--- src/rtl/aes_block_sequencer.sv ---
// -----------------------------------------------------------------------------
// aes_block_sequencer
//
// Controller wrapped around the iterative AES round core. It accepts one
// 128-bit block at a time over a valid/ready handshake, latches the block,
// its direction and its key length, and pulses core_start for one cycle. While
// the core iterates, it serves core_round_key straight out of a 15-entry
// round-key store indexed by core_round. When the core reports idle again, it
// captures core_aes_out into a one-entry output buffer.
//
// Optional feature macro: AES_SEQ_TIMEOUT_EN
//   When defined, a RUN-cycle counter aborts a block that has not completed
//   within TIMEOUT_CYCLES RUN cycles. The abort drops the block, sets the
//   sticky timeout_err flag and returns the sequencer to IDLE.
//   When undefined, no counter is built, timeout_err is tied low and RUN
//   waits indefinitely.
//
// Parameters:
//   TIMEOUT_CYCLES : maximum RUN cycles before an abort (timeout build only)
//
// Ports:
//   clk, rst              clock (rising edge); synchronous active-high reset
//   key_wr_en/addr/data   round-key store write port (addr 15 is ignored)
//   key_wr_err            sticky flag: a key write arrived while busy
//   key_length            00/01 AES-128, 10 AES-192, 11 AES-256
//   in_valid/in_ready     block request handshake
//   in_data, in_encrypt   block and direction (1 = encrypt)
//   out_valid/out_ready   result handshake
//   out_data              result block
//   busy                  high whenever the sequencer is not IDLE
//   timeout_err           sticky abort flag
//   core_start            one-cycle start pulse to the round core
//   core_key_length       latched key length
//   core_encrypt_decrypt  latched direction
//   core_data             latched input block
//   core_round_key        combinational key_mem[core_round]; 0 above 14
//   core_valid            core idle and not started
//   core_round            round index requested by the core
//   core_aes_out          core result
// -----------------------------------------------------------------------------
module aes_block_sequencer #(
  parameter int TIMEOUT_CYCLES = 20
) (
  input  logic         clk,
  input  logic         rst,
  input  logic         key_wr_en,
  input  logic [3:0]   key_wr_addr,
  input  logic [127:0] key_wr_data,
  output logic         key_wr_err,
  input  logic [1:0]   key_length,
  input  logic         in_valid,
  output logic         in_ready,
  input  logic [127:0] in_data,
  input  logic         in_encrypt,
  output logic         out_valid,
  input  logic         out_ready,
  output logic [127:0] out_data,
  output logic         busy,
  output logic         timeout_err,
  output logic         core_start,
  output logic [1:0]   core_key_length,
  output logic         core_encrypt_decrypt,
  output logic [127:0] core_data,
  output logic [127:0] core_round_key,
  input  logic         core_valid,
  input  logic [3:0]   core_round,
  input  logic [127:0] core_aes_out
);

  localparam int DATA_W   = 128;
  localparam int KEY_ENTS = 15;

  typedef enum logic [1:0] {
    S_IDLE  = 2'd0,
    S_START = 2'd1,
    S_RUN   = 2'd2
  } state_t;

  state_t state, state_nxt;

  logic [DATA_W-1:0] key_mem [0:KEY_ENTS-1];

  logic [DATA_W-1:0] blk_data_p0;
  logic              blk_enc_p0;
  logic [1:0]        blk_klen_p0;

  logic [DATA_W-1:0] res_data_p1;
  logic              vld_p1;

  logic              key_err_q;
  logic              accept;
  logic              capture;
  logic              abort;

  // Entry 15 does not exist; it reads back as zero.
  function automatic logic key_addr_ok(input logic [3:0] addr);
    return addr != 4'd15;
  endfunction

  // ---------------------------------------------------------------------------
  // Control FSM: next state and handshake outputs
  // ---------------------------------------------------------------------------
  always_comb begin
    state_nxt  = state;
    in_ready   = 1'b0;
    core_start = 1'b0;
    accept     = 1'b0;
    capture    = 1'b0;
    case (state)
      S_IDLE: begin
        // The buffer may be drained and refilled on the same edge.
        in_ready = !vld_p1 || out_ready;
        if (in_valid && in_ready) begin
          accept    = 1'b1;
          state_nxt = S_START;
        end
      end
      S_START: begin
        core_start = 1'b1;
        state_nxt  = S_RUN;
      end
      S_RUN: begin
        if (core_valid) begin
          capture   = 1'b1;
          state_nxt = S_IDLE;
        end else if (abort) begin
          state_nxt = S_IDLE;
        end
      end
      default: state_nxt = S_IDLE;
    endcase
  end

  always_ff @(posedge clk) begin
    if (rst) begin
      state <= S_IDLE;
    end else begin
      state <= state_nxt;
    end
  end

  assign busy = (state != S_IDLE);

  // ---------------------------------------------------------------------------
  // Optional RUN-cycle watchdog
  // ---------------------------------------------------------------------------
`ifdef AES_SEQ_TIMEOUT_EN
  localparam int CNT_W = (TIMEOUT_CYCLES < 2) ? 1 : $clog2(TIMEOUT_CYCLES);

  logic [CNT_W-1:0] run_cnt;
  logic             timeout_q;

  // run_cnt holds the number of completed RUN cycles; the abort fires in the
  // RUN cycle that is the TIMEOUT_CYCLES-th one without core_valid.
  assign abort = (state == S_RUN) && !core_valid &&
                 (run_cnt == CNT_W'(TIMEOUT_CYCLES - 1));

  always_ff @(posedge clk) begin
    if (rst) begin
      run_cnt   <= '0;
      timeout_q <= 1'b0;
    end else begin
      if (state == S_START) begin
        run_cnt <= '0;
      end else if (state == S_RUN && !abort) begin
        run_cnt <= run_cnt + 1'b1;
      end
      if (abort) begin
        timeout_q <= 1'b1;
      end
    end
  end

  assign timeout_err = timeout_q;
`else
  assign abort       = 1'b0;
  assign timeout_err = 1'b0;
`endif

  // ---------------------------------------------------------------------------
  // Round-key store: writable only while IDLE, read combinationally by round
  // ---------------------------------------------------------------------------
  always_ff @(posedge clk) begin
    if (rst) begin
      for (int i = 0; i < KEY_ENTS; i++) begin
        key_mem[i] <= '0;
      end
      key_err_q <= 1'b0;
    end else if (key_wr_en) begin
      if (state != S_IDLE) begin
        key_err_q <= 1'b1;
      end else if (key_addr_ok(key_wr_addr)) begin
        key_mem[key_wr_addr] <= key_wr_data;
      end
    end
  end

  assign key_wr_err = key_err_q;

  always_comb begin
    core_round_key = '0;
    if (key_addr_ok(core_round)) begin
      core_round_key = key_mem[core_round];
    end
  end

  // ---------------------------------------------------------------------------
  // Stage p0: block registers, stable from one accept to the next
  // ---------------------------------------------------------------------------
  always_ff @(posedge clk) begin
    if (rst) begin
      blk_data_p0 <= '0;
      blk_enc_p0  <= 1'b0;
      blk_klen_p0 <= 2'b00;
    end else if (accept) begin
      blk_data_p0 <= in_data;
      blk_enc_p0  <= in_encrypt;
      blk_klen_p0 <= key_length;
    end
  end

  assign core_data            = blk_data_p0;
  assign core_encrypt_decrypt = blk_enc_p0;
  assign core_key_length      = blk_klen_p0;

  // ---------------------------------------------------------------------------
  // Stage p1: one-entry output buffer
  // ---------------------------------------------------------------------------
  // Capture and drain never coincide: a block is only accepted once the
  // buffer is free or being drained, so it is empty again before capture.
  always_ff @(posedge clk) begin
    if (rst) begin
      res_data_p1 <= '0;
      vld_p1      <= 1'b0;
    end else if (capture) begin
      res_data_p1 <= core_aes_out;
      vld_p1      <= 1'b1;
    end else if (vld_p1 && out_ready) begin
      vld_p1      <= 1'b0;
    end
  end

  assign out_data  = res_data_p1;
  assign out_valid = vld_p1;

endmodule

--- config.mk ---
export PLATFORM = ihp-sg13g2
export DESIGN_NAME = aes_block_sequencer
export DESIGN_NICKNAME = d
export VERILOG_FILES = /design/src/rtl/aes_block_sequencer.sv
export SDC_FILE = /design/constraint.sdc
export NUM_CORES = 2
export LEC_CHECK = 0
export BUFFER_PORTS_ARGS = -buffer_cell sg13g2_buf_1
export CORE_MARGIN = 24
export CORE_UTILIZATION = 50
export DETAILED_ROUTE_END_ITERATION = 10
export GPL_ROUTABILITY_DRIVEN = 0
export PLACE_DENSITY_LB_ADDON = 0.15
export SYNTH_ARGS = -nofsm -noshare
export SYNTH_HDL_FRONTEND = slang
export SYNTH_SLANG_ARGS = --single-unit
--- constraint.sdc ---
create_clock -name clk -period 1.63 [get_ports clk]
set_clock_uncertainty 0.05 [all_clocks]
set_input_delay 0.0815 -clock clk [delete_from_list [all_inputs] [get_ports clk]]
set_output_delay 0.0815 -clock clk [all_outputs]
set_load 0.02 [all_outputs]
### Word level (Yosys, flattened, before mapping)

Memory sizes are Yosys's and may differ from the RTL's.
Cells that the tools add are included.

* register bits after elaboration: 263
* bits in writable memories: 1920
* input bits: 401
* output and inout port bits: 393
* logic and storage cells: 46
* memories: 1

* eq/ne operators: 6
* muxes and demuxes: 22
* reductions and logical operators: 10

Memories
* key_mem: depth 15, width 128, rd ports 1, clocked after Yosys merged registers in 0, wr ports 15, RTL line 81 `logic [DATA_W-1:0] key_mem [0:KEY_ENTS-1];`

Operator list (number)
* $mux W128: 2
* $reduce_or A128 Y1: 1
* $mux W1: 16
* $ne A4 B4 Y1 const B: 2
* $pmux W2 S3: 1
* $mux W2: 2
* $mux W4: 1
* $ne A2 B2 Y1 const B: 2
* $reduce_and A2 Y1: 2
* $reduce_bool A2 Y1: 2
* $eq A2 B1 Y1 const B: 1
* $eq A2 B2 Y1 const B: 1
* $logic_and A1 B1 Y1: 2
* $logic_not A2 Y1: 1
* $logic_not A1 Y1: 1
* $logic_or A1 B1 Y1: 1

### Depth between registers and ports, before layout

* depth in word-level cells: 8
* gate-level depth with buffers: 10
* depth with buffers taken out: 5

### Worst setup path after synthesis

OpenSTA, ideal clock, no wires.

* path type: reg2reg
* start: register state[1]
* end: memory key_mem[3][100]
* library setup time: 122 ps
* arrival time: 1129 ps
* required time: 1458 ps
* path slack: 328 ps
* stages on the path, launching flop included: 10
* buffers on the path: 4
* period minus slack after synthesis: 1302 ps
* cells stage by stage: dfrbpq_1 nor2_2 inv_4 or4_1 buf_1 nor3_2 buf_4 buf_8 buf_8 mux2_1

RTL lines
* start: declaration: RTL line 79 `state_t state, state_nxt;`
* start signal: assignment: RTL line 138 `state <= state_nxt;`
* end: declaration: RTL line 81

### Worst setup path in the final report

* start: input core_round[1]
* end: output core_round_key[89]

* longest elaborated chain between the ends: 2
* elaborated cells on any way between the ends: 3
* those cells by class: eq/ne (1); mux (1); memory (1)

Ends and longest elaborated chain
* start: declaration: RTL line 66 `input logic [3:0] core_round,`
* $mem_v2 Z15 W128 or $ne A4 B4 Y1 (tied branches)
* $mux W128 (*): RTL line 202 `if (key_addr_ok(core_round)) begin`
* end: declaration: RTL line 64 `output logic [127:0] core_round_key,`

Mark *: on every way between the ends. The rest lies on a longest branch, timed or not.

==> impl_metrics.json <==
{
  "synth_cell_types": 28,
  "cts_buffer_depth": 4,
  "drt-total-wl_microns": 487000,
  "crit_path_max_fanout": 8,
  "dp_hpwl_microns": 340000,
  "synth-seq-area-share_pct": 53.0,
  "yosys.area.top_type": "dfrbpq_1",
  "dieArea_sq_um": 467000,
  "grt_pass1_vias": 86600,
  "clk_latency_ns": 0.46,
  "relSlewSlack_pct": 79.4,
  "final.setup.tns_ns": -0.0694,
  "taps": 0,
  "h-tree-depth": 6,
  "initial_core_util_pct": 50.4,
  "synth_area_sq_um": 202000,
  "drive_gt1_share_pct": 9.58,
  "cap_viol_max_count": 0,
  "rows": 167,
  "p_leak_nw": 10800,
  "first_pass_iters": 5,
  "timing.critical_path.buf_inv": 8,
  "violations": "fanout limit, setup timing",
  "period_share_pct": 102,
  "io_pins": 794,
  "synthCells": 9113,
  "crit_chain": "buf_2, buf_8, buf_1, buf_8, buf_8, buf_2, mux2_1, a22oi_1, and3_1, o21ai_1, buf_8, buf_8",
  "dieHeight_microns": 683,
  "synth_seq_cells": 2183,
  "hold_path.class": "primary input to register",
  "cpPeakStageDelay_ns": 0.18,
  "fin_crit_ns": 1.66,
  "power_mw": 135,
  "cp-start-kind": "primary input",
  "rsz0062_at_grt": "yes",
  "dp_slack_ns": -0.306,
  "wl_metal4_microns": 19300,
  "antenna_left": 0,
  "core_sq_um": 401000,
  "grt_pass1_wl_microns": 698000,
  "critPathKind": "primary input to output pin",
  "cts.sinks": 2183,
  "synth_common_cells": "mux2_1 (2304), dfrbpq_1 (2183), nor2b_1 (1935)",
  "dieWidth_microns": 683,
  "wl_per_cell_microns": 35.5,
  "tightest_slew_ns": 0.516,
  "required_ns": 1.50,
  "remaining_drc_errors": 0,
  "n_fill_cell": 17500,
  "status": "finished with violations",
  "syn_avg_cell_area_sq_um": 22.2,
  "layout.nets": 14100,
  "drv_slew": 0,
  "route.metal3.wl_microns": 223000,
  "vias_per_cell": 5.88,
  "drt_first_iter_violations": 4927,
  "hold_violations": 0,
  "critPathArrivalTime_ns": 1.53,
  "numPortBuffers": 792,
  "cts_root_buf": "buf_16",
  "grt-ovfl-total": 0,
  "yosys_warnings": 2,
  "crit_slowest_cell": "mux2_1",
  "setup_ws_ns": -0.0266,
  "cts_inserted_buffers": 354,
  "yosysTopAreaCellShare_pct": 53.0,
  "grt_start_max_net_pins": 17,
  "syn2layout_area_growth_pct": 30.8,
  "crit_top_cell": "buf_8",
  "peakVddDrop_uv": 17200,
  "endpoint_kind": "output pin",
  "synthFlopType": "dfrbpq_1",
  "fmax_mhz": 604,
  "yosysMostFrequentCell": "mux2_1",
  "wl_metal2_microns": 243000,
  "power_density_nw_per_um2": 512,
  "setup_viol": 3,
  "cts.clk_slew.worst_paths_ns": 0.03,
  "vias": 80900,
  "grt_util_all_layers_pct": 12.8,
  "cts_tree": "done",
  "drv_fanout": 1,
  "crit_family": "buffers and inverters",
  "grt_antenna_before_repair": 11,
  "synthTopCellsByArea": "dfrbpq_1 (53%), mux2_1 (21%), nor2b_1 (8.7%)"
}
==> layout make-up <==
class | instances | area (sq um) | share of cell area (%)
Clock inverter | 1 | 5.44 | 0.00206
Timing Repair Buffer | 3052 | 39200 | 14.9
Tie cell | 2184 | 15900 | 6.00
Inverter | 5 | 36.3 | 0.0137
Clock buffer | 401 | 18200 | 6.89
Sequential cell | 2183 | 107000 | 40.5
Multi-Input combinational cell | 5914 | 83700 | 31.7
Antenna cell | 1 | 5.44 | 0.00206
==> state kept, by name, summed over array words and instances, names as in the netlist <==
signal                cells
out_valid                 1
out_data                128
key_mem                1920
core_encrypt_decrypt      1
core_data               128
state                     2
core_key_length           2
key_wr_err                1
==> layer usage <==
layer,GRT usage [%],vias to the layer above,part of all wire (%)
Metal5,0.0446,-,0.35
Metal3,21.5,2361,46
Metal1,-,40400,-
Metal4,0.790,132,4.0
Metal2,29.4,37900,50
==> path summary, 6_finish.rpt <==
check	from	end	slack [ns]	cells after the start
setup / recovery	core_round[1]	core_round_key[89]	-0.03	12
hold / removal	core_aes_out[8]	out_data[8]	0.17	4
setup reg to reg	state[0]	key_mem[2][90]	0.01	12
hold reg to reg	key_wr_err	key_wr_err	0.24	2
==> cells in the final DEF, fill, tap and decap left out, types with 2 or more instances in the layout <==
master,count
inv_2,2
mux4_1,334
dfrbpq_2,35
buf_8,323
o21ai_1,124
nor2b_2,7
buf_1,1519
nor2_1,5
nor2_2,2
nand2_1,643
mux2_2,9
dfrbpq_1,2148
tiehi,2183
buf_2,252
nand3_1,48
a221oi_1,4
and3_2,9
mux2_1,2295
buf_4,156
nor2b_1,1928
a21oi_2,4
buf_16,502
dlygate4sd3_1,701
nand2b_1,5
and2_1,2
nor4_2,3
a22oi_1,178
a21oi_1,261
inv_1,3
and3_1,40
nand2_2,9
==> what timing repair did <==
| action | in CTS | in global routing |
|---|---|---|
| endpoints found under the hold margin | 2148 | 0 |
| endpoints found under the setup margin | 159 | 1139 |
| pin swaps | 54 | 89 |
| gates resized for setup | 111 | 393 |
| hold buffers | 702 | 0 |
| setup buffers | 13 | 80 |
==> tightest hold or removal path: stages <==
cell and delay [ns]:
dlygate4sd3_1 0.39, buf_1 0.09, nand2_1 0.05, a21oi_1 0.06
==> metrics by stage <==
| stage | cells | hold WS [ns] | util (%) | cell area [sq um] |
|---|---|---|---|---|
| finish | 13700 | 0.173 | 65.9 | 264000 |
| floorplan | 11300 | 0.133 | - | 218000 |
| detailed placement | 12500 | 0.205 | 57.4 | 230000 |
| CTS | 13700 | 0.00408 | 64.9 | 260000 |
| global route | 13700 | 0.0174 | 65.9 | 264000 |
| global placement | 12500 | 0.200 | 57.4 | 230000 |
==> report_power, final <==
group	internal, mW	switching [mW]	total [mW]
logic	3.85	4.12	7.97
registers	73.6	0.301	73.9
clock network	35.8	17.6	53.4
total	113	22.0	135
==> logic make-up after synthesis <==
| group | count (synthesis) | synth area share, % |
|---|---|---|
| buffers and inverters | 1014 | 5.60 |
| AND/OR/NAND/NOR | 2705 | 11.7 |
| AO/OA/AOI/OAI | 571 | 2.73 |
| flip-flops | 2183 | 53.0 |
| multiplexers | 2638 | 27.0 |
| other | 2 | 0.00719 |
Power figures use the tool's default switching activity.
